--- src/rtl/stack_sequencer_pkg.sv ---
`default_nettype none
// +----------------------------------------------------------------------+
// | stack_sequencer_pkg                                                  |
// | Opcode and error-code constants shared with the operand stack.       |
// | Revision: 1.0                                                        |
// +----------------------------------------------------------------------+
package stack_sequencer_pkg;

  localparam logic [3:0] OP_NOP    = 4'h0;
  localparam logic [3:0] OP_LOAD_I = 4'h1;
  localparam logic [3:0] OP_PUSH_R = 4'h2;
  localparam logic [3:0] OP_POP_R  = 4'h3;
  localparam logic [3:0] OP_ADD_I  = 4'h4;
  localparam logic [3:0] OP_JMP    = 4'h5;
  localparam logic [3:0] OP_JZ     = 4'h6;
  localparam logic [3:0] OP_HALT   = 4'hF;

  localparam logic [1:0] ERR_NONE      = 2'd0;
  localparam logic [1:0] ERR_OVERFLOW  = 2'd1;
  localparam logic [1:0] ERR_UNDERFLOW = 2'd2;
  localparam logic [1:0] ERR_ILLEGAL   = 2'd3;

endpackage
`default_nettype wire

--- src/rtl/stack_sequencer_alu.sv ---
`default_nettype none
// +----------------------------------------------------------------------+
// | stack_sequencer_alu                                                  |
// | Next-R computation for LOAD_I/ADD_I and the zero test used by JZ.    |
// | Revision: 1.0                                                        |
// +----------------------------------------------------------------------+
module stack_sequencer_alu
  import stack_sequencer_pkg::*;
#(
  parameter int DATA_W = 14
) (
  input  logic [3:0]        i_op,
  input  logic [DATA_W-1:0] i_r,
  input  logic [DATA_W-1:0] i_imm,
  output logic [DATA_W-1:0] o_r_next,
  output logic              o_zero
);

  always_comb begin
    o_r_next = i_r;
    case (i_op)
      OP_LOAD_I: o_r_next = i_imm;
      // Carry out of the top bit is intentionally discarded.
      OP_ADD_I:  o_r_next = i_r + i_imm;
      default:   o_r_next = i_r;
    endcase
  end

  assign o_zero = (i_r == '0);

endmodule
`default_nettype wire

--- src/rtl/stack_sequencer.sv ---
`default_nettype none
// +----------------------------------------------------------------------+
// | stack_sequencer                                                      |
// | Fetch/decode/execute controller driving the CPU operand stack.       |
// | Revision: 1.0                                                        |
// +----------------------------------------------------------------------+
module stack_sequencer
  import stack_sequencer_pkg::*;
#(
  parameter int DATA_W = 14,
  parameter int ADDR_W = 8,
  parameter int DEPTH  = 12
) (
  input  logic                         clk,
  input  logic                         rst_n,
  input  logic                         i_run,
  output logic [ADDR_W-1:0]            o_imem_addr,
  input  logic [DATA_W+3:0]            i_imem_data,
  output logic [3:0]                   o_stk_opcode,
  output logic [DATA_W-1:0]            o_stk_push,
  input  logic [DATA_W-1:0]            i_stk_pop,
  output logic                         o_stk_reset,
  output logic [DATA_W-1:0]            o_r_out,
  output logic [$clog2(DEPTH+1)-1:0]   o_depth,
  output logic                         o_halted,
  output logic [1:0]                   o_err
);

  localparam int DEPTH_W = $clog2(DEPTH+1);

  typedef enum logic [2:0] {
    S_IDLE   = 3'd0,
    S_FETCH  = 3'd1,
    S_DECODE = 3'd2,
    S_EXEC   = 3'd3,
    S_WB     = 3'd4,
    S_HALT   = 3'd5,
    S_ERROR  = 3'd6
  } state_t;

  state_t              r_state;
  logic [ADDR_W-1:0]   r_pc;
  logic [DATA_W-1:0]   r_r;
  logic [DATA_W+3:0]   r_ir;
  logic [DEPTH_W-1:0]  r_depth;
  logic [3:0]          r_stk_opcode;
  logic [DATA_W-1:0]   r_stk_push;
  logic                r_halted;
  logic [1:0]          r_err;
  logic                r_stk_reset;

  logic [3:0]          w_dec_op;
  logic [3:0]          w_ir_op;
  logic [DATA_W-1:0]   w_ir_imm;
  logic [DATA_W-1:0]   w_alu_r;
  logic                w_r_zero;
  logic                w_full;
  logic                w_empty;

  assign w_dec_op = i_imem_data[DATA_W+3:DATA_W];
  assign w_ir_op  = r_ir[DATA_W+3:DATA_W];
  assign w_ir_imm = r_ir[DATA_W-1:0];
  assign w_full   = (r_depth == DEPTH_W'(DEPTH));
  assign w_empty  = (r_depth == '0);

  stack_sequencer_alu #(
    .DATA_W (DATA_W)
  ) u_alu (
    .i_op     (w_ir_op),
    .i_r      (r_r),
    .i_imm    (w_ir_imm),
    .o_r_next (w_alu_r),
    .o_zero   (w_r_zero)
  );

  // Stack reset covers the whole reset window plus the first edge after release.
  always_ff @(posedge clk or negedge rst_n) begin
    if (!rst_n) r_stk_reset <= 1'b1;
    else        r_stk_reset <= 1'b0;
  end

  always_ff @(posedge clk or negedge rst_n) begin
    if (!rst_n) begin
      r_state      <= S_IDLE;
      r_pc         <= '0;
      r_r          <= '0;
      r_ir         <= '0;
      r_depth      <= '0;
      r_stk_opcode <= OP_NOP;
      r_stk_push   <= '0;
      r_halted     <= 1'b0;
      r_err        <= ERR_NONE;
    end else begin
      case (r_state)
        S_IDLE: begin
          if (i_run) r_state <= S_FETCH;
        end
        S_FETCH: begin
          r_state <= S_DECODE;
        end
        S_DECODE: begin
          r_ir    <= i_imem_data;
          r_state <= S_EXEC;
          // Stack pulse is decided a cycle early so it lines up with EXEC.
          if (w_dec_op == OP_PUSH_R && !w_full) begin
            r_stk_opcode <= OP_PUSH_R;
            r_stk_push   <= r_r;
          end else if (w_dec_op == OP_POP_R && !w_empty) begin
            r_stk_opcode <= OP_POP_R;
          end
        end
        S_EXEC: begin
          r_stk_opcode <= OP_NOP;
          r_stk_push   <= '0;
          case (w_ir_op)
            OP_NOP: begin
              r_pc    <= r_pc + 1'b1;
              r_state <= S_FETCH;
            end
            OP_LOAD_I, OP_ADD_I: begin
              r_r     <= w_alu_r;
              r_pc    <= r_pc + 1'b1;
              r_state <= S_FETCH;
            end
            OP_PUSH_R: begin
              if (w_full) begin
                r_err    <= ERR_OVERFLOW;
                r_halted <= 1'b1;
                r_state  <= S_ERROR;
              end else begin
                r_depth <= r_depth + 1'b1;
                r_pc    <= r_pc + 1'b1;
                r_state <= S_FETCH;
              end
            end
            OP_POP_R: begin
              if (w_empty) begin
                r_err    <= ERR_UNDERFLOW;
                r_halted <= 1'b1;
                r_state  <= S_ERROR;
              end else begin
                r_depth <= r_depth - 1'b1;
                r_pc    <= r_pc + 1'b1;
                r_state <= S_WB;
              end
            end
            OP_JMP: begin
              r_pc    <= w_ir_imm[ADDR_W-1:0];
              r_state <= S_FETCH;
            end
            OP_JZ: begin
              r_pc    <= w_r_zero ? w_ir_imm[ADDR_W-1:0] : r_pc + 1'b1;
              r_state <= S_FETCH;
            end
            OP_HALT: begin
              r_pc     <= r_pc + 1'b1;
              r_halted <= 1'b1;
              r_state  <= S_HALT;
            end
            default: begin
              r_err    <= ERR_ILLEGAL;
              r_halted <= 1'b1;
              r_state  <= S_ERROR;
            end
          endcase
        end
        S_WB: begin
          r_r     <= i_stk_pop;
          r_state <= S_FETCH;
        end
        S_HALT, S_ERROR: begin
          r_state <= r_state;
        end
        default: begin
          r_state <= S_IDLE;
        end
      endcase
    end
  end

  assign o_imem_addr  = r_pc;
  assign o_stk_opcode = r_stk_opcode;
  assign o_stk_push   = r_stk_push;
  assign o_stk_reset  = r_stk_reset;
  assign o_r_out      = r_r;
  assign o_depth      = r_depth;
  assign o_halted     = r_halted;
  assign o_err        = r_err;

endmodule
`default_nettype wire

--- config.mk ---
export PLATFORM = asap7
export DESIGN_NAME = stack_sequencer
export DESIGN_NICKNAME = d
export VERILOG_FILES = /design/src/rtl/stack_sequencer_pkg.sv /design/src/rtl/stack_sequencer_alu.sv /design/src/rtl/stack_sequencer.sv
export SDC_FILE = /design/constraint.sdc
export NUM_CORES = 1
export LEC_CHECK = 0
export ABC_AREA = 1
export BUFFER_PORTS_ARGS = -buffer_cell BUFx2_ASAP7_75t_R
export CAP_MARGIN = 25
export CORE_ASPECT_RATIO = 1.1
export CORE_MARGIN = 1.2
export CORE_UTILIZATION = 35
export CORNER = WC
export CTS_BUF_LIST = BUFx4_ASAP7_75t_R BUFx8_ASAP7_75t_R BUFx16f_ASAP7_75t_R
export DETAILED_ROUTE_END_ITERATION = 16
export GPL_ROUTABILITY_DRIVEN = 1
export HOLD_SLACK_MARGIN = 5.0
export MAX_ROUTING_LAYER = M5
export PLACE_DENSITY = 0.55
export REMOVE_ABC_BUFFERS = 1
export SLEW_MARGIN = 20
export SYNTH_ARGS = -nofsm -noshare
export SYNTH_HDL_FRONTEND = slang
export SYNTH_SLANG_ARGS = --single-unit
--- constraint.sdc ---
# times in ps, capacitances in fF
create_clock -name clk -period 1170 [get_ports clk]
set_input_delay 234 -clock clk [delete_from_list [all_inputs] [get_ports clk]]
set_output_delay 234 -clock clk [all_outputs]
set_load 1 [all_outputs]
# ---- Word-level counts from Yosys, hierarchy flattened
# Index checks and enable logic that the tools add are counted.
# W data, S select, Z words.
dict set report word_totals {
  reg_bits 69
  inputBits 35
  output_inout_bits 48
  wordCells 93
}
dict set report classes {
  n_addsub 4
  n_eq_ne 25
  n_mux 26
  n_bitwise 3
  n_reduce_logical 25
}
# operator n
set ops {}
lappend ops {{$pmux W14 S2} 3}
lappend ops {{$pmux W8 S5} 1}
lappend ops {{$mux W14} 2}
lappend ops {{$mux W8} 3}
lappend ops {{$pmux W3 S6} 1}
lappend ops {{$eq A4 B2 Y1 const B} 4}
lappend ops {{$mux W4} 4}
lappend ops {{$pmux W4 S2} 2}
lappend ops {{$reduce_and A4 Y1} 4}
lappend ops {{$add A14 B14 Y14} 1}
lappend ops {{$logic_not A14 Y1} 1}
lappend ops {{$eq A4 B3 Y1 const B} 3}
lappend ops {{$ne A2 B2 Y1 const B} 6}
lappend ops {{$pmux W3 S4} 1}
lappend ops {{$eq A3 B3 Y1 const B} 3}
lappend ops {{$add A8 B1 Y8 const B} 1}
lappend ops {{$eq A4 B4 Y1 const B} 2}
lappend ops {{$logic_not A4 Y1} 2}
lappend ops {{$eq A3 B2 Y1 const B} 2}
lappend ops {{$mux W2} 3}
lappend ops {{$mux W3} 2}
lappend ops {{$pmux W2 S3} 1}
lappend ops {{$reduce_and A2 Y1} 3}
lappend ops {{$reduce_bool A2 Y1} 3}
lappend ops {{other kinds (19)} 25}

# ---- Depth between registers and ports, before layout
# Gate-level depths: netlist (run 1).
dict set report depth {
  depth_word 6
  depth_mapped 11
}

# ---- By module
# Synthesis (run 1) repeated with hierarchy kept, for this count alone.
dict set report hier_totals {
  cells_unflattened 581
  area_unflattened_um2 74.416
}
# module n_inst cells_per_inst area_each_um2 seq_area_each_um2
set modules_own_cells {}
lappend modules_own_cells {stack_sequencer 1 413 56.425 25.398}
lappend modules_own_cells {stack_sequencer_alu 1 168 17.992 0.000}

# ---- Least setup slack after synthesis (run 1)
# No wires, ideal clock.
dict set report synth_timing {
  path_type {input to register}
  startpoint {input i_imem_data[16]}
  endpoint {register r_stk_push[11], in the netlist o_stk_push[11]}
  arrival_ps 476.8
  path_slack_ps 657.5
  path_stages 10
  n_path_buf 1
  cell_sequence {INVx1 NAND2x1 INVx1 AND3x1 AND2x2 NOR2x1 NOR2x1 INVx1 BUFx2 AO22x1}
}
dict set report synth_via {
  elab_chain_len 4
}
# element line
set synth_rtl {}
lappend synth_rtl {{from (decl)} stack_sequencer.sv:18} ;# input logic [DATA_W+3:0] i_imem_data,
lappend synth_rtl {{$eq A4 B2 Y1} stack_sequencer.sv:105} ;# if (w_dec_op == OP_PUSH_R && !w_full) begin
lappend synth_rtl {{$logic_and A1 B1 Y1} stack_sequencer.sv:105}
lappend synth_rtl {{$ne A2 B2 Y1 (no line)} n/a}
lappend synth_rtl {{$reduce_and A2 Y1 (no line)} n/a}
lappend synth_rtl {{to (signal assigned)} stack_sequencer.sv:107} ;# r_stk_push <= r_r;
lappend synth_rtl {{to (decl)} stack_sequencer.sv:47} ;# logic [DATA_W-1:0] r_stk_push;
# No other way between the ends.
# A chain may end at the register's enable or synchronous reset.

# ---- Final worst setup path (run 1)
dict set report layout_timing {
  startpoint {register r_state[2]}
  endpoint {register r_r[11], in the netlist o_r_out[11]}
}
dict set report layout_via {
  elab_chain_len 3
  elab_cells_between_ends 7
  classes_between {4 x eq/ne; 1 x mux; 2 x reduce/logical}
}
# element line
set layout_rtl {}
lappend layout_rtl {{from (decl)} stack_sequencer.sv:41} ;# state_t r_state;
lappend layout_rtl {{from (signal assigned)} stack_sequencer.sv:172} ;# r_state <= r_state;
lappend layout_rtl {{$eq A3 B2 Y1 / $eq A3 B3 Y1 (equally long branches)} stack_sequencer.sv:94} ;# case (r_state)
lappend layout_rtl {{$ne A3 B1 Y1 (no line) (tied with other cells)} n/a}
lappend layout_rtl {{$reduce_and A3 Y1 (no line)} n/a}
lappend layout_rtl {{to (signal assigned)} stack_sequencer.sv:121} ;# r_r <= w_alu_r;
lappend layout_rtl {{to (signal assigned)} stack_sequencer.sv:168} ;# r_r <= i_stk_pop;
lappend layout_rtl {{to (decl)} stack_sequencer.sv:43} ;# logic [DATA_W-1:0] r_r;
# Several ways; a longest one is shown, not always the timed one.

==> results of run 1 <==
==> worst min-delay path by stage <==
stage,slack (ps),cells after the start,endpoint
2_1_floorplan,78,1,o_halted$_DFFE_PN0P_
3_3_place_gp,83,1,o_imem_addr[3]$_DFFE_PN0P_
3_5_place_dp,84,1,o_imem_addr[2]$_DFFE_PN0P_
4_1_cts,84,1,o_imem_addr[2]$_DFFE_PN0P_
5_1_grt,86,1,o_imem_addr[2]$_DFFE_PN0P_
6_report,83,1,o_imem_addr[2]$_DFFE_PN0P_
==> power by group through the flow <==
stage / combinational (W) / clock [W] / sequential (W)
2_1_floorplan: 0.000217 / 0 / 0.000106
3_3_place_gp: 0.000255 / 0 / 0.000110
3_5_place_dp: 0.000257 / 0 / 0.000111
4_1_cts: 0.000257 / 0.0000380 / 0.000109
5_1_grt: 0.000271 / 0.0000400 / 0.000111
6_report: 0.000256 / 0.0000373 / 0.000109
==> kinds of logic after synthesis <==
family | share of synthesized area
and+or+nand+nor | 0.214
other | 0.00129
xor gates and xnor gates | 0.0542
DFF | 0.373
adders and majority gates | 0.0148
AOI/OAI and AO/OA | 0.255
buffers and inverters | 0.0872
==> flip-flops by register name, indices dropped and copies added, names as in the netlist <==
| name | flops |
|---|---|
| o_r_out | 14 |
| o_imem_addr | 8 |
| o_halted | 1 |
| o_err | 2 |
| o_stk_reset | 1 |
| o_depth | 4 |
| o_stk_opcode | 2 |
| o_stk_push | 14 |
| r_ir | 18 |
| r_state | 3 |
==> critical path, cell delays in order, from the launching register on <==
cell and delay, ps:
DFFASRHQNx1 118, INVx1 58, AND3x1 125, INVx1 125, AND2x4 84, INVx2 43, OAI21x1 28, OAI21x1 26
==> synthesized netlist by cell type (all sizes together), types with 8 or more instances <==
| library cell | n | area share |
|---|---|---|
| AO21 | 53 | 0.069 |
| AND3 | 11 | 0.014 |
| INV | 94 | 0.063 |
| XNOR2 | 9 | 0.021 |
| BUF | 18 | 0.024 |
| NOR2 | 53 | 0.072 |
| OA21 | 8 | 0.012 |
| DFFASRHQN | 67 | 0.37 |
| AND2 | 26 | 0.036 |
| OAI21 | 41 | 0.070 |
| AO22 | 15 | 0.029 |
| AOI21 | 22 | 0.038 |
| XOR2 | 14 | 0.033 |
| NAND2 | 38 | 0.052 |
==> cell usage in the layout (no fill, tap or decap), types with 7 or more instances in the layout <==
master,count
AND3x1,11
BUFx2,81
DFFASRHQNx1,67
INVx1,83
AO21x1,51
AOI22x1,7
OA21x2,8
NOR2x1,49
INVx2,10
TIEHIx1,67
XOR2x2,14
NAND2x1,34
AOI21x1,22
OAI22x1,7
AO22x1,14
XNOR2x2,9
BUFx4,10
AND2x2,23
OAI21x1,41
==> layer usage <==
layer,routed length (um),vias up,global-route usage,share of wire
M5,68,0,0.0278,0.044
M7,0,-,-,0
M1,-,1875,-,-
M3,768,224,0.150,0.50
M6,0,0,-,0
M2,610,2686,0.161,0.40
M4,93,60,0.0159,0.060
==> metrics by stage <==
| step | hold WS, ps | total power, W | std cells | area, sq um | util |
|---|---|---|---|---|---|
| floorplan | 77.9 | 0.000323 | 566 | 69.4 | - |
| global placement | 83.1 | 0.000365 | 754 | 78.4 | 0.414 |
| detailed placement | 83.7 | 0.000367 | 754 | 78.4 | 0.414 |
| CTS | 83.7 | 0.000405 | 770 | 80.1 | 0.423 |
| global route | 86.3 | 0.000423 | 770 | 80.1 | 0.423 |
| finish | 83.3 | 0.000402 | 770 | 80.1 | 0.423 |
==> final cells by class <==
| cell class | instances | share of cell area |
|---|---|---|
| inverter | 94 | 0.0537 |
| clock buffer | 12 | 0.0171 |
| sequential | 67 | 0.317 |
| tie | 70 | 0.0382 |
| clock inverter | 4 | 0.00364 |
| tap | 106 | 0.0386 |
| timing repair buffer | 82 | 0.0748 |
| multi-input combinational | 335 | 0.457 |
==> results.cfg, run 1 <==
[clock_network]
cts.htree.levels = 3
clock-sinks = 67
post-cts-setup-buffers = 0
post_cts_resized = 0
numCtsBuffers = 9
cts_root_buffer = BUFx4
insertion_delay_ps = 93
cts_tree = done
cts_max_path_buffers = 2
clk_pin_slew_ps = 35
hold_buffers = 0

[worst_setup_path]
r2r_start = r_state[2]$_DFFE_PN0P_
start_kind = register
crit_start = r_state[2]$_DFFE_PN0P_
worstSetupPathType = register to register
cp.required_ps = 1232
worstPathArrival_ps = 702
crit_fanout = 13
rr_endpoint = o_r_out[11]$_DFFE_PN0P_
cp-endpoint = o_r_out[11]$_DFFE_PN0P_
rrSetupSlack_ps = 530
endpoint_kind = register
reg2regPathDepth = 7

[finish]
antennaDiodeCount = 0
num-fill-cells = 1053
nets = 697
area_growth_pct = 17.8
register_area_sq_um = 25.4
multiInputGateArea_sq_um = 36.6
layout-drive-gt1-share = 0.285

[pwr]
p_seq_frac = 0.271
pwr-share-comb = 0.636
switching_share = 0.470
clkPwrFrac = 0.093
intPower_w = 0.000212
cellLeakagePower_nw = 744
vdd_drop_max_mv = 1.00
power_density_mw_per_mm2 = 5020
switching_power_w = 0.000189

[global_routing]
grt_overflow_total = 0
grt_max_degree = 44
track_usage = 0.0947
grt_pass1_wl_um = 2440
grt_pass1_vias = 4669

[timing]
drv_slew = 0
slew_headroom = 0.316
rsz0062_at_grt = false
finalClockSkew_ps = 6.90
setup_tns_ps = 0
fmax_mhz = 1560
setup_violations = 0
tightest_slew_ps = 219
hold_viol = 0
fin_crit_ps = 640
setup_slack_ps = 530
finalCritPeriodShare = 0.547

[floorplanning]
core_sq_um = 189
fp.dieH_um = 17.0
rows = 53
die_width_um = 15.7
ios = 83
die_area_sq_um = 267
initial_utilization = 0.359

[synth]
ys_ff_latch = 67
synthFlopType = DFFASRHQNx1
yosys_warnings = 1
yosysUniqueCellTypes = 40
ys_seq_area_frac = 0.373
async_flop_share = 1.00
avgSynthCellArea_sq_um = 0.132
syn_inst = 516
syn-cell-area_sq_um = 68.0

[drt]
wl_um = 1540
vias = 4845
drtPass1Iterations = 2
remaining_drc_errors = 0
antenna_left = 0
post_drt_via_cell_ratio = 6.29
avgRoutedWirePerCell_um = 2.00
dr.first_iter.drc_count = 63

[min_path]
min_path_type = register to register
hp-start = o_imem_addr[2]$_DFFE_PN0P_

[placement]
post-dp-hpwl_um = 1220
io_buffers = 80
place_congestion = 0.606
pre_cts_ws_ps = 529

[run_status]
outcome = completed

[job]
cap_viol_max_count = 0
No activity file was read; power rests on OpenSTA's default activity.
==> run 2: changes to the inputs <==
--- a/config.mk
+++ b/config.mk
@@ -5,7 +5,7 @@
 export SDC_FILE = /design/constraint.sdc
 export NUM_CORES = 1
 export LEC_CHECK = 0
-export ABC_AREA = 1
+export ABC_AREA = 0
 export BUFFER_PORTS_ARGS = -buffer_cell BUFx2_ASAP7_75t_R
 export CAP_MARGIN = 25
 export CORE_ASPECT_RATIO = 1.1
==> constraint.sdc (replaced) <==
# times in ps, capacitances in fF
create_clock -name clk -period 660 [get_ports clk]
set_input_delay 132 -clock clk [delete_from_list [all_inputs] [get_ports clk]]
set_output_delay 132 -clock clk [all_outputs]
set_load 1 [all_outputs]
==> results.cfg, run 2 <==
[drt]
avgRoutedWirePerCell_um = 2.22
post_drt_via_cell_ratio = 6.81
wl_um = 1610
dr.first_iter.drc_count = 108
remaining_drc_errors = 0
antenna_left = 0
drtPass1Iterations = 4
vias = 4939

[clock_network]
insertion_delay_ps = 93
numCtsBuffers = 9
clock-sinks = 67
clk_pin_slew_ps = 34
cts_root_buffer = BUFx4
post-cts-setup-buffers = 0
cts.htree.levels = 3
hold_buffers = 0
cts_tree = done
cts_max_path_buffers = 2
post_cts_resized = 0

[synth]
yosysUniqueCellTypes = 45
avgSynthCellArea_sq_um = 0.138
synthAdderAreaFrac = 0.0149
synth_comb_area_leader = compound AO/OA/AOI/OAI gates
syn-cell-area_sq_um = 67.7
synth_common_cells = 69 x INVx1, 67 x DFFASRHQNx1, 44 x AO21x1
yosys_warnings = 1
post-synth-top-area-cell = DFFASRHQNx1
ys_ff_latch = 67
synth-compound-area-share = 0.265
ys_seq_area_frac = 0.375
syn_inst = 490
synth-xor-area-share = 0.0621
synth_top_area_frac = 0.375
async_flop_share = 1.00
synth-simple-area-share = 0.184
yosysMostFrequentCell = INVx1
synthFlopType = DFFASRHQNx1
yosys-top-cells-area = DFFASRHQNx1 38%, AO21x1 5.7%, OAI22x1 5.4%

[floorplanning]
die_width_um = 15.7
ios = 83
core_sq_um = 189
fp.dieH_um = 17.0
initial_utilization = 0.359
die_area_sq_um = 266
rows = 53

[placement]
io_buffers = 80
pre_cts_ws_ps = 122
post-dp-hpwl_um = 1230
place_congestion = 0.626

[worst_setup_path]
worstSetupPathType = register to register
worstPathArrival_ps = 630
rr_endpoint = o_r_out[13]$_DFFE_PN0P_
endpoint_kind = register
crit_chain = XNOR2x1 > OR5x1 > AND2x2 > AO32x1 > AO21x1 > OR3x1
start_kind = register
reg2regPathDepth = 6
crit_start = r_ir[14]$_DFFE_PN0P_
r2r_start = r_ir[14]$_DFFE_PN0P_
rrSetupSlack_ps = 118
cp_slowest_cell = DFFASRHQNx1
cp.required_ps = 748
max_stage_delay_ps = 149
crit_fanout = 11

[pwr]
power_density_mw_per_mm2 = 8080
vdd_drop_max_mv = 1.53
cellLeakagePower_nw = 750

[finish]
antennaDiodeCount = 0
top_register = r_ir
multiInputGateArea_sq_um = 35.6
layout-drive-gt1-share = 0.328
register_area_sq_um = 25.4
largest_reg_flops = 18
num-fill-cells = 1002
final_common_cell = BUFx2
nets = 652
final_cell_mix = 83 x BUFx2, 69 x INVx1, 67 x DFFASRHQNx1, 67 x TIEHIx1, 44 x AO21x1
area_growth_pct = 15.3
utilization = 0.414

[global_routing]
grt_pass1_wl_um = 2470
grt_overflow_total = 0
track_usage = 0.0968
grt_pass1_vias = 4637
grt_max_degree = 40

[min_path]
min_path_type = primary input to async pin

[timing]
finalClockSkew_ps = 6.55
slew_headroom = 0.374
fin_crit_ps = 542
tightest_slew_ps = 200
fmax_mhz = 1850
setup_violations = 0
drv_slew = 0
hold_viol = 0
finalCritPeriodShare = 0.821
setup_tns_ps = 0
setup_slack_ps = 118
rsz0062_at_grt = false

[job]
cap_viol_max_count = 0

[run_status]
outcome = completed
## run 2: cell families (layout without fill, tap and decap cells)
family          count (synthesis)  in the layout
fa+ha+maj                       6              6
compound gates                145            145
flops                          67             67
simple gates                  135            135
buf+inv                       109            170
other cells                     2             70
xor+xnor                       26             26
## run 2: how the worst max path moves through the flow
stage | end | slack (ps)
3_5_place_dp | o_r_out[13]$_DFFE_PN0P_ | 122
5_1_grt | o_r_out[10]$_DFFE_PN0P_ | 94
2_1_floorplan | o_stk_opcode[1]$_DFFE_PN0P_ | 105
4_1_cts | o_r_out[13]$_DFFE_PN0P_ | 117
3_3_place_gp | o_r_out[13]$_DFFE_PN0P_ | 124
6_report | o_r_out[13]$_DFFE_PN0P_ | 118
## run 2: where the power goes
part	internal, W	switching [W]
combinational	0.000181	0.000177
sequential	0.000137	0.0000687
clock	0.0000311	0.0000349
## run 2: area by class of cell
cell class / instances / share of cell area
Timing Repair Buffer: 85 / 0.0798
Inverter: 69 / 0.0387
Multi-Input combinational cell: 312 / 0.456
Clock inverter: 4 / 0.00374
Tie cell: 70 / 0.0392
Sequential cell: 67 / 0.325
Tap cell: 106 / 0.0396
Clock buffer: 12 / 0.0176
## run 2: worst max-delay path, delay by kind of cell (launching register included)
| kind | cells | cell delay (ps) |
|---|---|---|
| flip-flops | 1 | 149 |
| AO/OA/AOI/OAI | 2 | 86 |
| AND/OR/NAND/NOR | 3 | 249 |
| XOR/XNOR | 1 | 51 |
## run 2: per-stage QoR
step	cell area [sq um]	instances	hold slack [ps]	power (W)
floorplan	67.1	518	79.9	0.000488
global placement	76.4	709	83.5	0.000564
detailed placement	76.4	709	83.5	0.000567
CTS	78.0	725	62.6	0.000633
global route	78.0	725	60.5	0.000659
finish	78.0	725	65.1	0.000631
## run 2: per-layer routing
metal,routed length (um),vias up,global-route usage,part of all wire
M7,0,-,-,0
M5,68,0,0.0292,0.042
M3,764,248,0.143,0.47
M4,116,56,0.0189,0.072
M2,664,2783,0.173,0.41
M6,0,0,-,0
M1,-,1852,-,-
